==> src/rtl/branch_predictor.sv <==
// Bimodal branch predictor: a table of 2-bit saturating counters indexed by PC,
// with a registered lookup port, a resolve/update port and a fetch-redirect handshake.
module branch_predictor #(
  parameter int unsigned ENTRIES    = 16,
  parameter logic [1:0]  INIT_STATE = 2'b01
) (
  input  logic        clk,
  input  logic        reset,
  input  logic        fetch_valid,
  input  logic [31:0] fetch_pc,
  output logic        predict_valid,
  output logic        predict_taken,
  input  logic        resolve_valid,
  output logic        resolve_ready,
  input  logic [31:0] resolve_pc,
  input  logic        resolve_taken,
  input  logic        resolve_predicted,
  input  logic [31:0] resolve_target,
  input  logic [31:0] resolve_next_pc,
  output logic        redirect_valid,
  input  logic        redirect_ready,
  output logic [31:0] redirect_pc,
  output logic [15:0] mispredict_count
);

  localparam int unsigned IdxW = $clog2(ENTRIES);

  logic [1:0]      ctr_q [ENTRIES];
  logic [IdxW-1:0] fetch_idx;
  logic [IdxW-1:0] resolve_idx;
  logic [1:0]      ctr_old;
  logic [1:0]      ctr_new;
  logic            accept;
  logic            mispredict;

  logic            predict_valid_q;
  logic            predict_taken_q;
  logic            redirect_valid_q;
  logic [31:0]     redirect_pc_q;
  logic [15:0]     mispredict_count_q;

  // Only the word-index bits address the table; the rest are deliberately dropped.
  logic unused_pc_bits;
  assign unused_pc_bits = ^{fetch_pc[31:IdxW+2], fetch_pc[1:0],
                            resolve_pc[31:IdxW+2], resolve_pc[1:0]};

  assign fetch_idx   = fetch_pc[IdxW+1:2];
  assign resolve_idx = resolve_pc[IdxW+1:2];

  assign resolve_ready = !redirect_valid_q || redirect_ready;
  assign accept        = resolve_valid && resolve_ready;
  assign mispredict    = accept && (resolve_taken != resolve_predicted);

  always_comb begin
    ctr_old = ctr_q[resolve_idx];
    ctr_new = ctr_old;
    if (resolve_taken) begin
      if (ctr_old != 2'b11) ctr_new = ctr_old + 2'd1;
    end else begin
      if (ctr_old != 2'b00) ctr_new = ctr_old - 2'd1;
    end
  end

  // Lookup reads ctr_q before this edge's update, so a same-index collision
  // returns the pre-update counter.
  always_ff @(posedge clk or posedge reset) begin
    if (reset) begin
      for (int i = 0; i < int'(ENTRIES); i++) ctr_q[i] <= INIT_STATE;
      predict_valid_q    <= 1'b0;
      predict_taken_q    <= 1'b0;
      redirect_valid_q   <= 1'b0;
      redirect_pc_q      <= 32'h0;
      mispredict_count_q <= 16'h0;
    end else begin
      predict_valid_q <= fetch_valid;
      predict_taken_q <= fetch_valid ? ctr_q[fetch_idx][1] : 1'b0;
      if (accept) ctr_q[resolve_idx] <= ctr_new;
      if (mispredict) begin
        redirect_valid_q <= 1'b1;
        redirect_pc_q    <= resolve_taken ? resolve_target : resolve_next_pc;
        if (mispredict_count_q != 16'hFFFF) mispredict_count_q <= mispredict_count_q + 16'd1;
      end else if (redirect_valid_q && redirect_ready) begin
        redirect_valid_q <= 1'b0;
      end
    end
  end

  assign predict_valid    = predict_valid_q;
  assign predict_taken    = predict_taken_q;
  assign redirect_valid   = redirect_valid_q;
  assign redirect_pc      = redirect_pc_q;
  assign mispredict_count = mispredict_count_q;

endmodule

==> config.mk <==
export PLATFORM = asap7
export DESIGN_NAME = branch_predictor
export DESIGN_NICKNAME = d
export VERILOG_FILES = /design/src/rtl/branch_predictor.sv
export SDC_FILE = /design/constraint.sdc
export NUM_CORES = 1
export LEC_CHECK = 0
export BUFFER_PORTS_ARGS = -buffer_cell BUFx4_ASAP7_75t_R
export CORE_MARGIN = 1
export CORE_UTILIZATION = 46
export CORNER = TC
export CTS_BUF_LIST = BUFx16f_ASAP7_75t_R
export CTS_CLUSTER_SIZE = 8
export DETAILED_ROUTE_END_ITERATION = 10
export PLACE_DENSITY = 0.74
export REMOVE_ABC_BUFFERS = 1
export SYNTH_ARGS = -nofsm -noshare
export SYNTH_HDL_FRONTEND = slang
export SYNTH_SLANG_ARGS = --single-unit
==> constraint.sdc <==
# times in ps, capacitances in fF
create_clock -name clk -period 1148 [get_ports clk]
set_input_delay 114.8 -clock clk [delete_from_list [all_inputs] [get_ports clk]]
set_output_delay 114.8 -clock clk [all_outputs]
set_load 0.5 [all_outputs]
Word level (Yosys, flattened, before mapping)
Cells that the tools add are included.
{"block": "totals", "ff_bits": 83, "latch_bits": 0, "ramBits": 0, "mem_bits_ro": 0, "inputBits": 135, "out_inout_bits": 52, "n_memories": 0}
{"block": "op_classes", "add_sub_neg": 3, "n_mul": 0, "div": 0, "order_cmp": 3, "eq_ne": 3, "n_shift": 0, "n_mux": 16, "bitwise": 2, "reduce_logical": 9}
{"operator": "$bwmux W32", "n": 1}
{"operator": "$mux W32", "n": 1}
{"operator": "$add A16 B1 Y16 const B", "n": 1}
{"operator": "$bmux W2 S4", "n": 2}
{"operator": "$mux W2", "n": 8}
{"operator": "$ne A16 B16 Y1 const B", "n": 1}
{"operator": "$ge A5 B5 Y1 const B", "n": 2}
{"operator": "$not A4 Y5", "n": 2}
{"operator": "$demux W2 S4", "n": 1}
{"operator": "$lt A5 B1 Y1 const B", "n": 1}
{"operator": "$logic_and A1 B1 Y1", "n": 4}
{"operator": "$reduce_bool A2 Y1", "n": 2}
{"operator": "$mux W1", "n": 3}
{"operator": "$add A2 B1 Y2 const B", "n": 1}
{"operator": "$ne A2 B2 Y1 const B", "n": 1}
{"operator": "$reduce_and A2 Y1", "n": 1}
{"operator": "$sub A2 B1 Y2 const B", "n": 1}
{"operator": "$logic_not A1 Y1", "n": 1}
{"operator": "$logic_or A1 B1 Y1", "n": 1}
{"operator": "$ne A1 B1 Y1", "n": 1}

Logic depth before layout (Yosys ltp)
Gate-level depths: netlist (run 1).
{"block": "logic_depth", "word_depth": 8, "depth_mapped": 9, "ltp_nobuf": 6}

Least setup slack after synthesis (run 1)
OpenSTA, ideal clock, no wires.
{"block": "synth_timing", "kind": "input port to flip-flop", "start": "in resolve_pc[4]", "end": "reg ctr_q[0] (netlist name)", "setup_ps": 8.5, "arrival_ps": 368.6, "required_time_ps": 1139.5, "setup_slack_ps": 770.8, "stages": 9, "path_buffers": 3, "cell_sequence": "BUFx4f -> NOR2x1 -> OA211x2 -> AO21x1 -> OR4x2 -> OA211x2 -> BUFx6f -> BUFx12f -> OA22x2"}
{"block": "synth_between", "elab_chain_len": 8, "word_cells_on_any_way": 17}
{"item": "start: declaration", "line_no": "15", "source": "input logic [31:0] resolve_pc,"}
{"item": "$not A4 Y5 (not written as such) (*)", "line_no": "55, 77"}
{"item": "$bmux W2 S4", "line_no": "55", "source": "ctr_old = ctr_q[resolve_idx];"}
{"item": "$mux W2 (not written as such) (2 in a row)", "line_no": "55"}
{"item": "$sub A2 B1 Y2, or another cell as far along", "line_no": "60", "source": "if (ctr_old != 2'b00) ctr_new = ctr_old - 2'd1;"}
{"item": "$mux W2 (on tied branches)", "line_no": "60, 58"}
{"item": "$mux W2", "line_no": "57", "source": "if (resolve_taken) begin"}
{"item": "$bwmux W32 (*)", "line_no": "77", "source": "if (accept) ctr_q[resolve_idx] <= ctr_new;"}
{"item": "end signal: indexed assignment", "line_no": "77"}
{"item": "end: declaration", "line_no": "28", "source": "logic [1:0] ctr_q [ENTRIES];"}
Mark *: on every way between the ends. The rest lies on a longest branch, timed or not. The select of a mux whose other input is x is not followed.
A chain may end at the register's enable or synchronous reset.

Final worst setup path (run 1)
{"block": "layout_timing", "start": "in resolve_taken", "end": "reg mispredict_count_q[7] (netlist: mispredict_count[7])"}
{"block": "layout_between", "elab_chain_len": 3}
{"item": "start: declaration", "line_no": "16", "source": "input logic resolve_taken,"}
{"item": "$ne A1 B1 Y1", "line_no": "52", "source": "assign mispredict = accept && (resolve_taken != resolve_predicted);"}
{"item": "$logic_and A1 B1 Y1", "line_no": "52"}
{"item": "$reduce_and A2 Y1 (no line)"}
{"item": "end signal: assignment", "line_no": "81", "source": "if (mispredict_count_q != 16'hFFFF) mispredict_count_q <= mispredict_count_q + 16'd1;"}
{"item": "end: declaration", "line_no": "40", "source": "logic [15:0] mispredict_count_q;"}
No other way between the ends.

==> metrics.yaml, run 1 <==
status: "finished, final reports clean"
num_antenna_cells: 0
final_antenna_net_count: 0
grt_overflow: 0
fin_skew_ps: 4.053
portBuffers: 130
postCtsHoldBufs: 0
h-tree-depth: 3
syn_area_per_cell_um2: 0.1309
cts_made_buffers: 9
insertion_delay_ps: 48
path_class: "input port to flop"
clkSlewWorstSetupHoldPaths_ps: 11
crit_fanout: 71
worst_pin_slew_ps: 208.7
post-route-period-util_pct: 38.40
post-cts-setup-buffers: 0
totalWireLength_um: 1581
fillerInstances: 855
route.m3.wl_um: 707
synth-warning-count: 1
cts_buffer_depth: 2
syn2layout_area_growth_pct: 27.61
cap_violations: 0
m2Wirelength_um: 631
setup_tns_ps: 0
async_flop_share_pct: 100.0
die_w_um: 14.61
ys_seq_elements: 83
coreArea_um2: 156.3
ys_seq_area_share_pct: 42.99
synth_top_area_share_pct: 42.99
wire_per_inst_um: 1.864
fmax_mhz: 2268
worstHoldPathType: "flop to flop"
ir_drop_uv: 1186
cp.required_ps: 1174
regArea_um2: 31.46
rsz0062_at_grt: "false"
ff2ff_path_depth: 6
die_h_um: 14.61
grt_pass1_wl_um: 2540
leakage_nw: 69.22
std_cell_rows: 46
cts_sinks: 83
route.detailed.drc: 0
drive_gt1_share_pct: 35.19
post_synth_main_area_contributors: "DFFASRHQNx1, NAND2x1, OA211x2, INVx1, AOI21x1"
synth_ff_type: "DFFASRHQNx1"
p_total_uw: 314.4
globalplace.congestion: 0.5710
synth.most_common_cell: "INVx1"
synth_cell_type_count: 30
ios: 187
slew_violations: 0
whs_path_depth: 1
m4_length_um: 184
cts-root-buf: "BUFx16f"
max_slew_margin_pct: 34.78
cp-start-kind: "input port"
dpl.hpwl_um: 1200
end_kind: "flop"
avgViaCountPerCell: 6.581
period_needed_ps: 440.8
multi_input_comb_area_um2: 33.53
netlist_area_um2: 73.19
cts_repair_resize_count: 0
powerDensity_nw_per_um2: 3366
cp.arrival_ps: 467
grt_use_total_pct: 9.188
layout.nets: 886
grt_max_degree: 72
start_util_pct: 46.84
cts_tree: "built"
grt_pass1_vias: 5149
dieArea_um2: 213.5
drt_iter0_drc: 164
syn_inst: 559
synthTopCellsByCount: "INVx1, DFFASRHQNx1, NAND2x1"
hold_viol: 0
setup_viol: 0
num_vias: 5581
yosysTopAreaCell: "DFFASRHQNx1"
firstDrtPassIters: 4
==> where the power goes <==
part	leakage (nW)	switching, mW	total, mW	internal [mW]
combinational	49.2	0.0414	0.0975	0.0560
clock	5.19	0.0372	0.0934	0.0562
sequential	14.8	0.0169	0.123	0.107
==> flip-flops by register name, indices dropped and copies added, names as in the netlist <==
register,count
predict_valid,1
redirect_valid,1
redirect_pc,32
mispredict_count,16
predict_taken,1
ctr_q,32
==> kinds of logic after synthesis <==
logic type	synth area share, %
simple gates	20.98
buf+inv	11.14
compound gates	22.43
flops	42.99
xor+xnor	2.410
other cells	0.05976
==> critical path, cell delays in order <==
cell and delay [ps]:
BUFx4 64, XOR2x2 57, AND2x2 58, OAI21x1 41, OR2x2 41, OR4x1 41, XNOR2x2 30
==> per-layer routing <==
layer	up-vias	track usage [%]	share of wire [%]
M1	2129	-	-
M2	3051	22.88	40
M3	339	16.95	45
M4	62	2.169	12
M5	0	3.196	3.7
M6	0	0	0
M7	-	0	0
==> layout by cell type (no fill, tap or decap), drive strengths merged <==
master,count
AND3,14
AND5,2
OR2,10
AO21,10
XNOR2,10
AND2,17
NOR2,8
AO32,1
TIEHI,83
OR4,11
OA22,7
XOR2,1
INV,126
OA211,54
AND4,5
OR5,3
OR3,21
DFFASRHQN,83
AOI21,33
BUF,141
NAND2,80
AO22,14
OA21,17
OA31,1
OAI21,4
==> through the flow <==
stage	std cells	area [µm²]	hold slack, ps	setup WS (ps)	utilization (%)
after floorplan	608	73.83	56.03	690.3	-
after global placement	832	89.97	57.27	669.8	57.58
after detailed placement	832	89.97	57.85	668.0	57.58
after CTS	848	93.40	57.62	714.9	59.77
after global routing	848	93.40	59.26	704.3	59.77
final	848	93.40	57.46	707.2	59.77
==> final timing paths <==
kind | from | end | slack, ps
setup / recovery | resolve_taken | mispredict_count[7]$_DFFE_PP0P_ | 707
hold / removal | redirect_pc[7]$_DFFE_PP0P_ | redirect_pc[7]$_DFFE_PP0P_ | 57
setup reg to reg | ctr_q[1]$_DFFE_PP0P_ | ctr_q[31]$_DFFE_PP0P_ | 797
hold reg to reg | redirect_pc[7]$_DFFE_PP0P_ | redirect_pc[7]$_DFFE_PP0P_ | 57
max in group asynchronous | reset | ctr_q[12]$_DFFE_PP1P_ | 839
min in group asynchronous | reset | mispredict_count[8]$_DFFE_PP0P_ | 117
==> cell type report <==
cell class,instances,share of cell area [%]
Clock inverter,7,0.5776
Tie cell,83,3.887
Inverter,119,5.589
Multi-Input combinational cell,323,35.90
Timing Repair Buffer,132,14.39
Clock buffer,9,3.091
Sequential cell,83,33.69
Tap cell,92,2.872
Note: power is estimated with default switching activity, not from simulation.
==> run 2, diff against run 1 <==
--- a/config.mk
+++ b/config.mk
@@ -12,7 +12,7 @@
 export CTS_BUF_LIST = BUFx16f_ASAP7_75t_R
 export CTS_CLUSTER_SIZE = 8
 export DETAILED_ROUTE_END_ITERATION = 10
-export PLACE_DENSITY = 0.74
+export PLACE_DENSITY = 0.77
 export REMOVE_ABC_BUFFERS = 1
 export SYNTH_ARGS = -nofsm -noshare
 export SYNTH_HDL_FRONTEND = slang
==> constraint.sdc (replaced) <==
# times in ps, capacitances in fF
create_clock -name clk -period 400 [get_ports clk]
set_input_delay 40 -clock clk [delete_from_list [all_inputs] [get_ports clk]]
set_output_delay 40 -clock clk [all_outputs]
set_load 0.5 [all_outputs]
==> metrics.yaml, run 2 (same netlist as run 1, synthesis figures left out) <==
cts_made_buffers: 9
mostFrequentLayoutCells: "BUFx4, INVx1, DFFASRHQNx1, TIEHIx1, NAND2x1"
portBuffers: 130
cp-start-kind: "flop"
dpl_cell_area_um2: 90.44
leakage_nw: 69.62
post-route-period-util_pct: 85.94
max_slew_margin_pct: 29.96
avgViaCountPerCell: 6.584
grtUsagem2_pct: 21.90
path_class: "flop to flop"
setup_viol: 0
setup_tns_ps: 0
drt_iter0_drc: 159
cts_buffer_depth: 2
cp.required_ps: 431
grt_pass1_wl_um: 2488
final_common_cell: "BUFx4"
worst_pin_slew_ps: 224.1
cpMostUsedCell: "OR3x1"
cap_violations: 0
ff2ff_path_depth: 6
wire_per_inst_um: 1.833
cts_repair_resize_count: 0
powerDensity_nw_per_um2: 9499
end_kind: "flop"
whs_path_depth: 1
worstHoldStart: "fetch_valid"
cts_tree: "built"
grt_overflow: 0
route.detailed.drc: 0
rr_endpoint: "mispredict_count[14]$_DFFE_PP0P_"
max_stage_delay_ps: 72
crit_fanout: 4
final_antenna_net_count: 0
grt_use_m3_pct: 16.88
cts-root-buf: "BUFx16f"
drive_gt1_share_pct: 35.49
dpl.hpwl_um: 1199
grt-busiest-layer: "M2"
num_antenna_cells: 0
layout.nets: 890
ir_drop_uv: 2712
slew_violations: 0
insertion_delay_ps: 48
utilization_pct: 59.92
r2r-start: "mispredict_count[1]$_DFFE_PP0P_"
std_cell_rows: 46
start_util_pct: 46.84
globalplace.congestion: 0.5842
grtUsagem4_pct: 2.468
totalWireLength_um: 1558
die_w_um: 14.61
worst_slack_ps: 56.23
crit_buf_inv: 0
ff2ff_setup_slack_ps: 56
fmax_mhz: 2909
grt_use_total_pct: 8.972
hold_viol: 0
rsz0062_at_grt: "false"
h-tree-depth: 3
grt_pass1_vias: 5032
dieArea_um2: 213.5
num_vias: 5596
crit_cells: 6
cts_sinks: 83
endpoint: "mispredict_count[14]$_DFFE_PP0P_"
ios: 187
fin_skew_ps: 3.558
period_needed_ps: 343.8
firstDrtPassIters: 3
crit_family: "simple AND/OR/NAND/NOR gates"
cp.arrival_ps: 375
m4_length_um: 203
m2Wirelength_um: 583
route.m3.wl_um: 713
crit_slowest_cell: "DFFASRHQNx1"
syn2layout_area_growth_pct: 27.93
status: "finished, final reports clean"
startpoint: "mispredict_count[1]$_DFFE_PP0P_"
path_cells: "OR4x1 > OR3x1 > OR2x2 > OR5x1 > OR3x1 > XNOR2x2"
postCtsHoldBufs: 0
worstHoldPathType: "input port to flop"
die_h_um: 14.61
fin_area_um2: 93.63
fin_hold_ws_ps: 3.104
place_ws_ps: 57.99
coreArea_um2: 156.3
grt_max_degree: 65
post-cts-setup-buffers: 0
clkSlewWorstSetupHoldPaths_ps: 11
[run 2: changes by cell type in the layout (fill, tap and decap cells not counted)]
| cell | change |
|---|---|
| INVx2 | +4 |
| BUFx3 | +2 |
| BUFx6f | +2 |
| INVx3 | -2 |
| INVx4 | -2 |
| INVx1 | -1 |
| INVx5 | -1 |
[run 2: area by class of cell]
type / instances / area, µm²
Fill cell: 789 / 62.64
Multi-Input combinational cell: 323 / 33.53
Sequential cell: 83 / 31.46
Timing Repair Buffer: 136 / 13.91
Inverter: 119 / 5.220
Tie cell: 83 / 3.630
Clock buffer: 9 / 2.887
Tap cell: 92 / 2.683
Clock inverter: 5 / 0.3062
[run 2: worst min-delay path by stage]
stage                               to  slack [ps]
2_1_floorplan  predict_valid$_DFF_PP0_          30
3_3_place_gp   predict_valid$_DFF_PP0_          54
3_5_place_dp   predict_valid$_DFF_PP0_          54
4_1_cts        predict_valid$_DFF_PP0_           2
5_1_grt        predict_valid$_DFF_PP0_         0.5
6_report       predict_valid$_DFF_PP0_           3
[run 2: worst reg2reg max path, stage by stage, from the launching register on]
cell and delay (ps):
DFFASRHQNx1 72, OR4x1 50, OR3x1 41, OR2x2 30, OR5x1 61, OR3x1 41, XNOR2x2 32
[run 2: metal layers]
layer  part of all wire [%]  vias to the layer above
M2                       37                     3021
M1                        -                     2135
M4                       13                       54
M7                        0                        -
M6                        0                        0
M3                       46                      386
M5                      3.7                        0
[run 2: report_power, final]
group          total [mW]  internal, mW  switching (mW)
registers           0.354         0.306          0.0484
logic               0.281         0.162           0.119
clock network       0.254         0.157          0.0965
[run 2: per-stage QoR]
stage	total power, mW	std cells
final	0.8895	850
after global routing	0.9196	850
after CTS	0.8935	850
after detailed placement	0.6398	836
after global placement	0.6351	836
after floorplan	0.5239	608
==> run 3, diff against run 2 <==
--- a/config.mk
+++ b/config.mk
@@ -12,7 +12,7 @@
 export CTS_BUF_LIST = BUFx16f_ASAP7_75t_R
 export CTS_CLUSTER_SIZE = 8
 export DETAILED_ROUTE_END_ITERATION = 10
-export PLACE_DENSITY = 0.77
+export PLACE_DENSITY = 0.74
 export REMOVE_ABC_BUFFERS = 1
 export SYNTH_ARGS = -nofsm -noshare
 export SYNTH_HDL_FRONTEND = slang
==> constraint.sdc (replaced) <==
# times in ps, capacitances in fF
create_clock -name clk -period 430 [get_ports clk]
set_input_delay 43 -clock clk [delete_from_list [all_inputs] [get_ports clk]]
set_output_delay 43 -clock clk [all_outputs]
set_load 0.5 [all_outputs]
==> metrics.yaml, run 3 (same netlist as run 1, synthesis figures left out) <==
grt_overflow: 0
path_cells: "OR4x1 > OR3x1 > OR2x2 > OR5x1 > OR3x1 > XNOR2x2"
grt_max_degree: 65
cp.required_ps: 462
firstDrtPassIters: 4
start_util_pct: 46.84
startpoint: "mispredict_count[1]$_DFFE_PP0P_"
ff2ff_path_depth: 6
cts_made_buffers: 9
h-tree-depth: 3
p_clk_share_pct: 30.2
avgViaCountPerCell: 6.575
totalWireLength_um: 1545
mostFrequentLayoutCells: "BUFx4, INVx1, DFFASRHQNx1, TIEHIx1, NAND2x1"
cts_buffer_depth: 2
hold_viol: 0
drt_iter0_drc: 136
m4_length_um: 204
pwr-share-comb_pct: 30.7
portBuffers: 130
max_stage_delay_ps: 74
dpl.hpwl_um: 1179
max_slew_margin_pct: 42.14
ir_drop_uv: 3519
seq_power_share_pct: 39.0
dpl_cell_area_um2: 90.24
coreArea_um2: 156.3
grt_pass1_wl_um: 2467
route.m3.wl_um: 689
r2r-start: "mispredict_count[1]$_DFFE_PP0P_"
grt_pass1_vias: 5004
cap_violations: 0
worstHoldStart: "fetch_valid"
worstHoldPathType: "input port to flop"
worst_slack_ps: 85.26
grt_use_total_pct: 8.914
whs_path_depth: 1
die_w_um: 14.61
fmax_mhz: 2901
cts_tree: "built"
cts-root-buf: "BUFx16f"
end_kind: "flop"
std_cell_rows: 46
m2Wirelength_um: 598
period_needed_ps: 344.7
path_class: "flop to flop"
powerDensity_nw_per_um2: 9008
route.detailed.drc: 0
insertion_delay_ps: 49
post-route-period-util_pct: 80.17
drive_gt1_share_pct: 35.57
crit_slowest_cell: "DFFASRHQNx1"
fin_skew_ps: 4.501
die_h_um: 14.61
dieArea_um2: 213.5
globalplace.congestion: 0.5893
clkSlewWorstSetupHoldPaths_ps: 13
setup_viol: 0
wire_per_inst_um: 1.816
ios: 187
internal_power_uw: 586.8
cp-start-kind: "flop"
syn2layout_area_growth_pct: 28.13
cpMostUsedCell: "OR3x1"
slew_violations: 0
leakage_nw: 69.80
rsz0062_at_grt: "false"
cp.arrival_ps: 377
num_vias: 5595
status: "finished, final reports clean"
num_antenna_cells: 0
final_antenna_net_count: 0
postCtsHoldBufs: 0
p_sw_share_pct: 30.53
setup_tns_ps: 0
cts_sinks: 83
place_ws_ps: 75.37
post-cts-setup-buffers: 0
fin_area_um2: 93.78
cts_repair_resize_count: 0
layout.nets: 889
worst_pin_slew_ps: 185.2
crit_fanout: 4
p_switching_uw: 257.9
utilization_pct: 60.01
final_common_cell: "BUFx4"
-- run 3: stage by stage --
| step | power (mW) | instances | hold slack [ps] |
|---|---|---|---|
| 3_3_place_gp | 0.5905 | 835 | 56.51 |
| 3_5_place_dp | 0.5936 | 835 | 56.76 |
| 6_report | 0.8447 | 851 | 6.494 |
| 5_1_grt | 0.8751 | 851 | 3.471 |
| 4_1_cts | 0.8499 | 851 | 5.225 |
| 2_1_floorplan | 0.4873 | 608 | 32.62 |
-- run 3: final timing paths --
| check | slack [ps] | end |
|---|---|---|
| max | 85 | mispredict_count[14]$_DFFE_PP0P_ |
| min in group asynchronous | 22 | ctr_q[31]$_DFFE_PP0P_ |
| max reg2reg | 85 | mispredict_count[14]$_DFFE_PP0P_ |
| max in group asynchronous | 286 | redirect_pc[4]$_DFFE_PP0P_ |
| min reg2reg | 57 | redirect_pc[27]$_DFFE_PP0P_ |
| min | 6 | predict_valid$_DFF_PP0_ |
-- run 3: final cells by class --
class / count / area, µm²
clock inverter: 7 / 0.6561
timing repair buffer: 135 / 13.71
clock buffer: 9 / 2.887
sequential: 83 / 31.46
multi-input combinational: 323 / 33.53
tie: 83 / 3.630
fill: 860 / 62.49
inverter: 119 / 5.220
tap: 92 / 2.683
-- run 3: metal layers --
| metal | global-route usage (%) | share of wire (%) |
|---|---|---|
| M6 | 0 | 0 |
| M2 | 22.39 | 39 |
| M7 | 0 | 0 |
| M4 | 2.599 | 13 |
| M3 | 16.10 | 45 |
| M5 | 2.845 | 3.4 |
-- run 3: power groups by stage --
stage / sequential, mW / combinational [mW] / clock [mW]
final: 0.330 / 0.260 / 0.255
after CTS: 0.330 / 0.261 / 0.259
after global routing: 0.334 / 0.274 / 0.268
after floorplan: 0.329 / 0.158 / 0
after detailed placement: 0.334 / 0.260 / 0
after global placement: 0.332 / 0.258 / 0
-- run 3: worst max-delay path, delay by kind of cell (launching register included) --
family        cells  cell delay [ps]
simple gates      5              221
flops             1               74
xor+xnor          1               32
